<file path="src/rtl/wdt_pkg.sv">
// Shared types and constants for the multi-channel watchdog.
// Pure definitions; no logic, no latency, no backpressure.
package wdt_pkg;

  typedef enum logic [1:0] {
    WDT_IDLE = 2'd0,
    WDT_RUN  = 2'd1,
    WDT_TRIP = 2'd2
  } wdt_state_e;

  localparam int WDT_TIMEOUT_DEFAULT = 127;

  // Width of a channel index bus; a single channel still needs one bit.
  function automatic int idx_w(input int n);
    return (n > 1) ? $clog2(n) : 1;
  endfunction

endpackage

</file>
<file path="src/rtl/wdt_chan.sv">
// One watchdog channel: countdown, IDLE/RUN/TRIP state, sticky fault.
// trip/fault registered (1 cycle after the terminal tick); no backpressure, events level-sampled.
module wdt_chan
  import wdt_pkg::*;
#(
  parameter int WIDTH  = 16,
  parameter bit STICKY = 1'b1
) (
  input  logic             clk,
  input  logic             rst,
  input  logic             tick,
  input  logic             kick,
  input  logic             disarm,
  input  logic             clr,
  input  logic [WIDTH-1:0] tmo_eff,
  output logic             trip,
  output logic             fault
);

  wdt_state_e       state_q, state_d;
  logic [WIDTH-1:0] cnt_q, cnt_d;
  logic             fault_set;

  // Priority: disarm > kick > tick. Encoding 2'd3 falls into default and recovers to IDLE.
  always_comb begin
    state_d   = state_q;
    cnt_d     = cnt_q;
    fault_set = 1'b0;
    if (disarm) begin
      state_d = WDT_IDLE;
      cnt_d   = '0;
    end else begin
      case (state_q)
        WDT_IDLE: begin
          if (kick) begin
            state_d = WDT_RUN;
            cnt_d   = tmo_eff;
          end
        end
        WDT_RUN: begin
          if (kick) begin
            cnt_d = tmo_eff;
          end else if (tick) begin
            if (cnt_q == '0) begin
              state_d   = WDT_TRIP;
              fault_set = 1'b1;
            end else begin
              cnt_d = cnt_q - WIDTH'(1);
            end
          end
        end
        WDT_TRIP: begin
          if (kick && !STICKY) begin
            state_d = WDT_RUN;
            cnt_d   = tmo_eff;
          end
        end
        default: begin
          state_d = WDT_IDLE;
          cnt_d   = '0;
        end
      endcase
    end
  end

  always_ff @(posedge clk) begin
    if (rst) begin
      state_q <= WDT_IDLE;
      cnt_q   <= '0;
      trip    <= 1'b0;
      fault   <= 1'b0;
    end else begin
      state_q <= state_d;
      cnt_q   <= cnt_d;
      trip    <= (state_d == WDT_TRIP);
      // A new trip outranks a clear arriving in the same cycle.
      fault   <= fault_set | (fault & ~clr);
    end
  end

endmodule

</file>
<file path="src/rtl/wdt_multi.sv">
// Multi-channel watchdog: per-channel timeout registers with write bypass into kick reloads.
// trip/fault 1 cycle after terminal tick, any_trip combinational from trip; no backpressure.
module wdt_multi
  import wdt_pkg::*;
#(
  parameter int CHANNELS    = 4,
  parameter int WIDTH       = 16,
  parameter int TIMEOUT_RST = WDT_TIMEOUT_DEFAULT,
  parameter bit STICKY      = 1'b1
) (
  input  logic                          clk,
  input  logic                          rst,
  input  logic                          tick,
  input  logic [CHANNELS-1:0]           kick,
  input  logic [CHANNELS-1:0]           disarm,
  input  logic                          ld,
  input  logic [idx_w(CHANNELS)-1:0]    ld_chan,
  input  logic [WIDTH-1:0]              ld_val,
  input  logic [CHANNELS-1:0]           clr_fault,
  output logic [CHANNELS-1:0]           trip,
  output logic                          any_trip,
  output logic [CHANNELS-1:0]           fault
);

  localparam int LDW = idx_w(CHANNELS);

  for (genvar c = 0; c < CHANNELS; c++) begin : g_chan
    logic             ld_hit;
    logic [WIDTH-1:0] tmo_q;
    logic [WIDTH-1:0] tmo_eff;

    // Indices past the last channel match no slot and are dropped.
    assign ld_hit  = ld && (ld_chan == LDW'(c));
    assign tmo_eff = ld_hit ? ld_val : tmo_q;

    always_ff @(posedge clk) begin
      if (rst) begin
        tmo_q <= WIDTH'(TIMEOUT_RST);
      end else if (ld_hit) begin
        tmo_q <= ld_val;
      end
    end

    wdt_chan #(
      .WIDTH  (WIDTH),
      .STICKY (STICKY)
    ) u_chan (
      .clk     (clk),
      .rst     (rst),
      .tick    (tick),
      .kick    (kick[c]),
      .disarm  (disarm[c]),
      .clr     (clr_fault[c]),
      .tmo_eff (tmo_eff),
      .trip    (trip[c]),
      .fault   (fault[c])
    );
  end

  assign any_trip = |trip;

endmodule

</file>
<file path="config.mk">
export PLATFORM = ihp-sg13g2
export DESIGN_NAME = wdt_multi
export DESIGN_NICKNAME = d
export VERILOG_FILES = /design/src/rtl/wdt_pkg.sv /design/src/rtl/wdt_chan.sv /design/src/rtl/wdt_multi.sv
export SDC_FILE = /design/constraint.sdc
export NUM_CORES = 1
export LEC_CHECK = 0
export BUFFER_PORTS_ARGS = -buffer_cell sg13g2_buf_4
export CAP_MARGIN = 20
export CORE_AREA = 18 18 189 192
export CTS_CLUSTER_SIZE = 5
export DETAILED_ROUTE_END_ITERATION = 8
export DIE_AREA = 0 0 207 210
export PLACE_DENSITY = 0.69
export RECOVER_POWER = 25
export SLEW_MARGIN = 20
export SYNTH_ARGS = -nofsm -noshare
export SYNTH_HDL_FRONTEND = slang
export SYNTH_SLANG_ARGS = --single-unit
</file>
<file path="constraint.sdc">
create_clock -name clk -period 3.95 [get_ports clk]
set_clock_uncertainty 0.2 [all_clocks]
set_input_delay 0.395 -clock clk [delete_from_list [all_inputs] [get_ports clk]]
set_output_delay 0.395 -clock clk [all_outputs]
set_load 0.1 [all_outputs]
</file>
==> metrics.md, run 1 <==
| Metric | Value |
|---|---|
| RSZ-0062 raised after global routing | `no` |
| Peak VDD IR | `0.00445 V` |
| Sw Share | `0.181` |
| Clock Sinks | `140` |
| Worst path cell trace | `nor4_2 > nand3_1 > o21ai_1 > and2_1 > buf_1 > a21oi_1 > o21ai_1` |
| CTS tree | `built` |
| Post-Syn Instances | `891` |
| First-pass GRT wire length | `44200 um` |
| Post-synthesis average cell area | `between 15 and 20 um2` |
| Simple logic cell fraction of the synthesized area | `0.241` |
| CP max FO | `8` |
| Internal power consumption | `3.28 mW` |
| Starting DRC count in detailed routing | `308` |
| Fin area | `0.0173 mm2` |
| Final Power | `4.01 mW` |
| Top delay family on crit path | `simple AND/OR/NAND/NOR gates` |
| Fin Setup TNS | `0 ns` |
| Cell taking the most area after synthesis | `dfrbpq_1` |
| Largest family of logic cells by synthesized area | `simple AND/OR/NAND/NOR gates` |
| Seq pwr share | `0.490` |
| Slew headroom | `0.814` |
| Avg WL per Cell | `approximately 25 um` |
| Max-fanout violation count | `1` |
| Top cell type's share of synthesized area | `0.475` |
| Tcrit/Tclk final | `0.551` |
| Layout area overhead | `19.6%` |
| Floorplan Core Area | `0.0290 mm2` |
| Cell Pwr Density | `232 mW/mm2` |
| Ports | `43` |
| YS warnings | `1` |
| Yosys cell types | `between 40 and 50` |
| Share of power burned in combinational logic | `0.081` |
| First drt pass iteration count | `4` |
| Clock root cell | `buf_8` |
| Worst Max-Slew Pin Slew | `0.468 ns` |
| Clock tree buffer depth | `3` |
| Critical Path Max Stage Delay | `0.43 ns` |
| Multi-input gate area | `0.00675 mm2` |
| TritonCTS buffer count | `49` |
| Fin nets | `1131` |
| WL final | `around 28000 um` |
| Routed via count | `6547` |
| Filler Cell Count | `1553` |
| Clock power frac | `0.429` |
| Top cells by area, synth | `dfrbpq_1 (47%), mux2_1 (8.8%), o21ai_1 (7.4%)` |
| Std cell rows | `45` |
| Post-DP Area | `0.0157 mm2` |
| Crit. End Element | `flip-flop` |
| Reg area | `0.00686 mm2` |
| Final worst slack | `1.77 ns` |
| Via-to-Cell Ratio | `5.91` |
| GRT Total Usage | `0.0875` |
| Fin crit period | `2.18 ns` |
| Crit-path slowest cell | `o21ai_1` |
| WP data arrival | `~2.2 ns` |
| Die width | `207 um` |
| Setup crit start | `g_chan[0].u_chan.cnt_q[0]` |
| Skew-Pair Late Insertion Delay | `0.37 ns` |
| Syn Std Cell Area | `0.0144 mm2` |
| Violated checks | `max-fanout violations` |
| Max Cap Viol | `0` |
| Top cell by count, worst path | `o21ai_1` |
| Slew Viols, Final | `0` |
| CTS H-tree depth | `5` |
| Net Sw Power | `between 0.7 and 0.8 mW` |
| R2R Path Start | `g_chan[0].u_chan.cnt_q[0]` |
| Compound-Gate Fraction of Synth Area | `0.130` |
| Initial Utilization | `0.498` |
| N_diodes | `0` |
| Number of setup buffers added after CTS | `0` |
| Final Hold Viols | `0` |
| Synthesis-stage register bit count | `140` |
| Hold_sp | `clr_fault[2]` |
| Worst setup SP type | `flip-flop` |
| Worst slack at placement | `1.82 ns` |
| Gp weighted congestion | `a little under 0.5` |
| Hold WC Path Type | `in -> reg` |
| Critical Path RT | `around 4 ns` |
| Final Setup Violations | `0` |
| Vias in the first global route | `6637` |
| XOR/XNOR Fraction of Synth Area | `0.00704` |
| Leak Pwr | `830 nW` |
| Maximum clock frequency | `459 MHz` |
| Largest net degree at the start of global routing | `17` |
| Detail Placement HPWL | `20600 um` |
| Die Y | `210 um` |
| Share of layout cells above drive strength 1 | `0.0912` |
| Initial antenna violation count | `0` |
| Status | `complete, but fails checks` |
| DIE AREA | `about 0.043 mm2` |
| Worst-path clk slew | `0.02 ns` |
| GR Overflow Total | `0` |
| DR DRC count | `0` |
| CP Class | `reg -> reg` |
| Seq/Total Area, Yosys | `0.475` |
| Proportion of synthesized area in mux cells | `0.0893` |
| Final ANT Viol Nets | `0` |
| Tap cells | `0` |
| PortBufs | `42` |
| Worst Path Buf+Inv | `1` |
[worst min-delay path, delay by kind of cell]
kind                   cells  cell delay [ns]
and+or+nand+nor            2             0.07
AOI/OAI and AO/OA          1             0.04
buffers and inverters      1             0.06
[area by class of cell]
type | count | share of cell area
Multi-Input combinational cell | 654 | 0.391
Tie cell | 140 | 0.0588
Sequential cell | 140 | 0.397
Clock inverter | 12 | 0.00378
Clock buffer | 49 | 0.0871
Inverter | 17 | 0.00536
Timing Repair Buffer | 95 | 0.0571
[path summary, 6_finish.rpt]
| path | endpoint | slack [ns] | depth (start not counted) |
|---|---|---|---|
| setup / recovery | g_chan[0].u_chan.cnt_q[15] | 1.77 | 7 |
| hold / removal | g_chan[2].u_chan.fault | 0.04 | 4 |
| setup reg to reg | g_chan[0].u_chan.cnt_q[15] | 1.77 | 7 |
| hold reg to reg | g_chan[2].u_chan.fault | 0.09 | 2 |
[sequential cells by signal, indices dropped and copies added (netlist names)]
signal                 cells
g_chan.u_chan.state_q      7
g_chan.u_chan.cnt_q       64
g_chan.u_chan.trip         1
g_chan.tmo_q              64
g_chan.u_chan.fault        4
[Yosys cell counts (all sizes together)]
cell type    n
dfrbpq     140
o21ai      118
buf         79
mux2        71
nor2        63
a21oi       55
nor2b       52
nand2       50
or2         43
nor3        36
nand3       29
and2        27
nand2b      24
inv         17
a22oi       12
nor4        12
nand4       11
a21o         9
nand3b       8
or4          8
or3          6
xnor2        6
and4         5
a221oi       4
and3         4
tiehi        1
xor2         1
[repair_timing]
item,4_1_cts,5_1_grt
hold buffers,3,1
gates resized for setup,0,0
endpoints found under the hold margin,3,1
[per-layer routing]
| metal | share of wire | vias up | wire length [um] | global-route usage |
|---|---|---|---|---|
| Metal2 | 0.53 | 2920 | 14800 | 0.219 |
| Metal5 | 0.0010 | - | 28 | 0 |
| Metal3 | 0.44 | 156 | 12300 | 0.137 |
| Metal1 | - | 3467 | - | - |
| Metal4 | 0.030 | 4 | 851 | 0.00110 |
[power by group through the flow]
stage	sequential (mW)	clock [mW]	combinational, mW
floorplan	1.97	0	0.249
global placement	1.98	0	0.314
detailed placement	1.98	0	0.316
CTS	1.97	1.74	0.321
global route	1.97	1.81	0.358
finish	1.97	1.72	0.324
[layout by cell type, fill, tap and decap left out, drive strengths merged, types with 5 or more instances in the layout]
| cell type | synthesis | layout |
|---|---|---|
| nor4 | 12 | 12 |
| mux2 | 71 | 71 |
| nor3 | 36 | 36 |
| a21oi | 55 | 55 |
| buf | 79 | 139 |
| xnor2 | 6 | 6 |
| nand3 | 29 | 29 |
| nand2b | 24 | 24 |
| a22oi | 12 | 12 |
| nand2 | 50 | 50 |
| or3 | 6 | 6 |
| nor2 | 63 | 63 |
| and2 | 27 | 27 |
| or2 | 43 | 43 |
| and4 | 5 | 5 |
| a21o | 9 | 9 |
| nand3b | 8 | 8 |
| nor2b | 52 | 52 |
| nand4 | 11 | 11 |
| o21ai | 118 | 118 |
| dfrbpq | 140 | 140 |
| inv | 17 | 29 |
| or4 | 8 | 8 |
| tiehi | 1 | 140 |
[kinds of logic (layout without fill, tap and decap cells)]
family          after synthesis  in the layout
xor+xnor                      7              7
mux                          71             71
flops                       140            140
compound gates              198            198
other cells                   1            140
simple gates                378            378
buf+inv                      96            173
[stage by stage]
stage | instances | hold WS [ns] | utilization
after floorplan | 1030 | 0.0605 | -
after global placement | 1042 | 0.0814 | 0.541
after detailed placement | 1042 | 0.0799 | 0.541
after CTS | 1106 | 0.00214 | 0.597
after global routing | 1107 | 0.0129 | 0.596
final | 1107 | 0.0364 | 0.596
Note: power is estimated with default switching activity, not from simulation.
==> run 2: changes to the inputs <==
- clock period: 3.95 -> 2.05 ns (I/O delays scaled with it)
==> run 2 against run 1 <==
  * The run still ends with max-fanout violations unresolved
  * Via count up 1.6%
  * Power up 94%
  * Combinational power up 110%
  * Sequential power up 92%
==> metrics.md, run 2 (synthesized netlist as in run 1, its figures left out) <==
| Metric | Value |
|---|---|
| Status | `complete, but fails checks` |
| Violated checks | `max-fanout violations` |
| Multi-input gate area | `0.00676 mm2` |
| Finished Layout Cells | `1160` |
| CP Class | `reg -> reg` |
| Reg2Reg Depth | `7` |
| First-pass GRT wire length | `43800 um` |
| GRT Total Usage | `0.0859` |
| Clock root cell | `buf_8` |
| Initial antenna violation count | `0` |
| Fin Setup TNS | `0 ns` |
| Clock power frac | `0.427` |
| Worst-path clk slew | `roughly 0.030 ns` |
| Critical R2R Capture | `g_chan[2].u_chan.state_q[0]` |
| Max-fanout violation count | `1` |
| Routed via count | `6649` |
| Final ANT Viol Nets | `0` |
| Hold depth | `4` |
| WP data arrival | `1.99 ns` |
| Placed Cells | `1057` |
| Filler Cell Count | `around 1500` |
| Setup crit start | `g_chan[2].u_chan.cnt_q[0]` |
| Crit. End Element | `flip-flop` |
| CTS H-tree depth | `5` |
| DR DRC count | `0` |
| Final Hold Viols | `0` |
| RSZ-0062 raised after global routing | `no` |
| Std cell rows | `between 40 and 50` |
| R2R Path Start | `g_chan[2].u_chan.cnt_q[0]` |
| Initial Utilization | `0.498` |
| Avg WL per Cell | `23.7 um` |
| CP max FO | `6` |
| Largest net degree at the start of global routing | `17` |
| Ports | `43` |
| Max Cap Viol | `0` |
| WL final | `27500 um` |
| Peak VDD IR | `0.00656 V` |
| GR Overflow Total | `0` |
| Starting DRC count in detailed routing | `approximately 320` |
| Clock Sinks | `140` |
| Reg area | `0.00686 mm2` |
| Tcrit/Tclk final | `0.945` |
| N_diodes | `0` |
| PortBufs | `between 40 and 50` |
| Sw Share | `0.183` |
| Maximum clock frequency | `516 MHz` |
| Net Sw Power | `about 1.4 mW` |
| Fin area | `around 0.018 mm2` |
| Final Setup Violations | `0` |
| DIE AREA | `0.0435 mm2` |
| Seq pwr share | `0.485` |
| Slew Viols, Final | `0` |
| Fin nets | `1184` |
| Post-DP Area | `0.0158 mm2` |
| Hold_sp | `ld_chan[1]` |
| Core Util, Final | `0.621` |
| First drt pass iteration count | `4` |
| Die width | `between 200 and 250 um` |
| Cell Pwr Density | `around 430 mW/mm2` |
| Critical Path RT | `2.11 ns` |
| Wire length on Metal4 | `565 um` |
| Share of layout cells above drive strength 1 | `0.0957` |
| Floorplan Core Area | `just under 0.03 mm2` |
| Hold WC Path Type | `in -> reg` |
| Gp weighted congestion | `~0.49` |
| R2R Setup Slk | `0.11 ns` |
| Via-to-Cell Ratio | `5.73` |
| Slew headroom | `0.828` |
| Skew-Pair Late Insertion Delay | `0.37 ns` |
| Die Y | `between 200 and 250 um` |
| Share of power burned in combinational logic | `0.088` |
| Tap cells | `0` |
| Detail Placement HPWL | `20200 um` |
| Fin crit period | `between 1.5 and 2 ns` |
| Clock tree buffer depth | `3` |
| Metal2 wire length | `14500 um` |
| TritonCTS buffer count | `49` |
| Worst Max-Slew Pin Slew | `about 0.43 ns` |
| CTS tree | `built` |
| Layout area overhead | `24.6%` |
| Top flop regs | `g_chan.tmo_q x64, g_chan.u_chan.cnt_q x64, g_chan.u_chan.state_q x7` |
| DR WL Metal3 | `12500 um` |
| Worst setup SP type | `flip-flop` |
| Vias in the first global route | `6867` |
| Leak Pwr | `~800 nW` |
| Most frequent cells in the layout | `dfrbpq_1 (140), tiehi (140), o21ai_1 (118)` |
| Internal power consumption | `6.38 mW` |
| Worst hold endpoint | `g_chan[0].tmo_q[12]` |
run 2: cell types whose count changed in the layout (fill, tap and decap cells not counted), sizes merged:
| cell | change |
|---|---|
| buf | +20 |
| dlygate4sd2 | -1 |
| dlygate4sd3 | +34 |
run 2: layout make-up:
type | count | area share
Sequential cell | 140 | 0.381
Multi-Input combinational cell | 654 | 0.376
Timing Repair Buffer | 148 | 0.0944
Clock buffer | 49 | 0.0836
Inverter | 17 | 0.00514
Tie cell | 140 | 0.0565
Clock inverter | 12 | 0.00363
run 2: what timing repair did:
item                       CTS  global route
resized for setup            0             2
hold endpoints to repair    98             0
setup buffers                0             4
hold buffers                38             0
setup endpoints to repair    0             3
run 2: per-stage QoR:
step / setup slack [ns] / total power, mW / hold slack [ns]
global placement: 0.345 / 4.43 / 0.0794
floorplan: 0.494 / 4.28 / 0.0605
global route: 0.00664 / 8.05 / 0.0433
CTS: 0.0643 / 7.81 / 0.0294
finish: 0.112 / 7.80 / 0.0460
detailed placement: 0.305 / 4.43 / 0.0850
run 2: critical path, stage by stage, from the launching register on:
cell and delay (ns):
dfrbpq_1 0.23, nor4_2 0.18, and4_2 0.25, nand3_1 0.11, a21oi_1 0.09, dlygate4sd3_1 0.37, nor2_1 0.03, dlygate4sd3_1 0.37
run 2: how the worst max path moves through the flow:
stage,cells past startpoint,end,slack (ns)
2_1_floorplan,9,g_chan[3].u_chan.cnt_q[10],0.49
3_3_place_gp,7,g_chan[3].u_chan.cnt_q[15],0.34
3_5_place_dp,7,g_chan[3].u_chan.cnt_q[15],0.30
4_1_cts,8,g_chan[3].u_chan.state_q[0],0.06
5_1_grt,9,g_chan[3].u_chan.state_q[0],0.007
6_report,7,g_chan[2].u_chan.state_q[0],0.11
run 2: power by group through the flow:
stage / sequential [mW] / clock [mW] / combinational (mW)
after floorplan: 3.80 / 0 / 0.480
after global placement: 3.81 / 0 / 0.617
after detailed placement: 3.81 / 0 / 0.619
after CTS: 3.79 / 3.36 / 0.666
after global routing: 3.79 / 3.50 / 0.751
final: 3.79 / 3.33 / 0.683
run 2: metal layers:
| layer | vias up | global-route usage | share of wire |
|---|---|---|---|
| Metal1 | 3571 | - | - |
| Metal3 | 107 | 0.139 | 0.45 |
| Metal4 | 0 | 0.000300 | 0.021 |
| Metal5 | - | 0 | 0 |
| Metal2 | 2971 | 0.211 | 0.53 |
==> run 3: changes to the inputs <==
- CORE_AREA: 18 18 189 192 -> 18 18 223 165
- DIE_AREA: 0 0 207 210 -> 0 0 241 183
- PLACE_DENSITY: 0.69 -> 0.68
==> run 3 against run 2 <==
  * The flow still finishes with violations (max-fanout violations)
  * Clock power barely moved
  * Critical endpoint is now g_chan[0].u_chan.cnt_q[15]
  * Critical path depth rose by 1
  * Fmax is 1.2% lower
  * Cell area increased by 0.51%
  * Sequential cell count unchanged
  * Wire length grew 4.3%
  * Count of clock-buffer cells in the layout is the same
  * Largest cell class unchanged
  * Register-to-register slack got worse by 0.02 ns
  * Power grew 0.47%
==> metrics.md, run 3 (synthesized netlist as in run 1, its figures left out) <==
| Metric | Value |
|---|---|
| WP data arrival | `2.01 ns` |
| WL final | `28700 um` |
| Max Cap Viol | `0` |
| PortBufs | `42` |
| Top cell by count, worst path | `o21ai_1` |
| CTS H-tree depth | `5` |
| Critical Path RT | `2.10 ns` |
| Via-to-Cell Ratio | `5.72` |
| Share of layout cells above drive strength 1 | `0.0994` |
| R2R Path Start | `g_chan[0].u_chan.cnt_q[1]` |
| RSZ-0062 raised after global routing | `yes` |
| First-pass GRT wire length | `45600 um` |
| CP max FO | `6` |
| Final ANT Viol Nets | `0` |
| Filler Cell Count | `approximately 1500` |
| Crit-path slowest cell | `dlygate4sd3_1` |
| Clock Sinks | `140` |
| Most frequent cells in the layout | `dfrbpq_1 (140), tiehi (140), o21ai_1 (118)` |
| Multi-input gate area | `0.00677 mm2` |
| Gp weighted congestion | `about 0.5` |
| Layout area overhead | `25.2%` |
| Std cell rows | `38` |
| Hold WC Path Type | `in -> reg` |
| Peak VDD IR | `0.00469 V` |
| Final Setup Violations | `0` |
| Ports | `between 40 and 50` |
| Top flop regs | `g_chan.tmo_q x64, g_chan.u_chan.cnt_q x64, g_chan.u_chan.state_q x7` |
| Maximum clock frequency | `510 MHz` |
| Status | `complete, but fails checks` |
| Top delay family on crit path | `simple AND/OR/NAND/NOR gates` |
| Instance count on the critical path | `8` |
| Critical R2R Capture | `g_chan[0].u_chan.cnt_q[15]` |
| CP Class | `reg -> reg` |
| Starting DRC count in detailed routing | `341` |
| First drt pass iteration count | `4` |
| Leak Pwr | `828 nW` |
| Finished Layout Cells | `1167` |
| Routed via count | `between 6000 and 7000` |
| DR DRC count | `0` |
| Worst-path clk slew | `about 0.03 ns` |
| Critical Path Max Stage Delay | `0.38 ns` |
| Setup crit end | `g_chan[0].u_chan.cnt_q[15]` |
| Slew Viols, Final | `0` |
| Floorplan Core Area | `roughly 0.029 mm2` |
| Setup crit start | `g_chan[0].u_chan.cnt_q[1]` |
| Detail Placement HPWL | `21100 um` |
| GR Overflow Total | `0` |
| Fin nets | `1191` |
| N_diodes | `0` |
| Cell Pwr Density | `433 mW/mm2` |
| Initial Utilization | `0.492` |
| Tcrit/Tclk final | `0.956` |
| Worst setup SP type | `flip-flop` |
| Fin crit period | `1.96 ns` |
| GRT Total Usage | `0.0883` |
| Slew headroom | `0.820` |
| Max-fanout violation count | `1` |
| Clock tree buffer depth | `3` |
| Worst Path Buf+Inv | `2` |
| Vias in the first global route | `roughly 7100` |
| Avg WL per Cell | `24.6 um` |
| Tap cells | `0` |
| CTS tree | `built` |
| Reg area | `0.00686 mm2` |
| Final Power | `7.84 mW` |
| Clock root cell | `buf_8` |
| Final Hold Viols | `0` |
| Initial antenna violation count | `0` |
| Violated checks | `max-fanout violations` |
| R2R Setup Slk | `approximately 0.089 ns` |
| Die width | `241 um` |
| Worst path cell trace | `nor4_2 > nand3_1 > o21ai_1 > and2_2 > buf_2 > a21oi_1 > o21ai_1 > dlygate4sd3_1` |
| Fin Setup TNS | `0 ns` |
| Worst Max-Slew Pin Slew | `0.452 ns` |
| Largest net degree at the start of global routing | `17` |
| DIE AREA | `0.0441 mm2` |
| Final hold slack | `0.0335 ns` |
| TritonCTS buffer count | `49` |
| Skew-Pair Late Insertion Delay | `0.37 ns` |
| Crit. End Element | `flip-flop` |
| Die Y | `183 um` |
| Reg2Reg Depth | `8` |
| Placed Cells | `around 1100` |
[run 3: power breakdown]
| part | switching [mW] | internal, mW |
|---|---|---|
| clock network | 1.03 | 2.33 |
| registers | 0.0398 | 3.75 |
| logic | 0.391 | 0.305 |
| total | 1.46 | 6.38 |
[run 3: metrics by stage]
step / utilization / setup slack (ns) / cell area (um2)
6_report: 0.616 / 0.0894 / 18100
5_1_grt: 0.616 / -0.0460 / 18100
4_1_cts: 0.613 / 0.0111 / 18000
3_5_place_dp: 0.539 / 0.323 / 15800
3_3_place_gp: 0.539 / 0.332 / 15800
2_1_floorplan: - / 0.494 / 15400
[run 3: layout make-up]
type	instances	share of cell area
sequential	140	0.379
multi-input combinational	654	0.374
timing repair buffer	155	0.0985
clock buffer	49	0.0832
tie	140	0.0562
inverter	17	0.00512
clock inverter	12	0.00361
[run 3: repair_timing]
action                                 in CTS  in global routing
hold buffers                               37                  0
setup endpoints to repair                   0                  4
setup buffers                               0                 10
endpoints found under the hold margin      91                  0
resized for setup                           0                  5
[run 3: worst min-delay path: cells and delay by family]
family | cells | cell delay [ns]
buffers and inverters | 1 | 0.09
muxes | 1 | 0.10
and+or+nand+nor | 3 | 0.18
[run 3: layer usage]
layer	GRT usage	vias to the layer above	wire length (um)
Metal4	0	0	322
Metal3	0.159	68	14400
Metal5	0	-	0
Metal1	-	3579	-
Metal2	0.198	3025	14000
[run 3: how the worst min path moves through the flow]
stage                      startpoint                          end  slack (ns)  depth (start not counted)
2_1_floorplan  g_chan[1].u_chan.fault       g_chan[1].u_chan.fault        0.06                          2
3_3_place_gp   g_chan[1].u_chan.fault       g_chan[1].u_chan.fault        0.08                          2
3_5_place_dp   g_chan[1].u_chan.fault       g_chan[1].u_chan.fault        0.08                          2
4_1_cts                          tick  g_chan[2].u_chan.state_q[1]        0.02                          5
5_1_grt                          tick  g_chan[2].u_chan.state_q[1]        0.05                          5
6_report                         tick  g_chan[2].u_chan.state_q[1]        0.03                          5
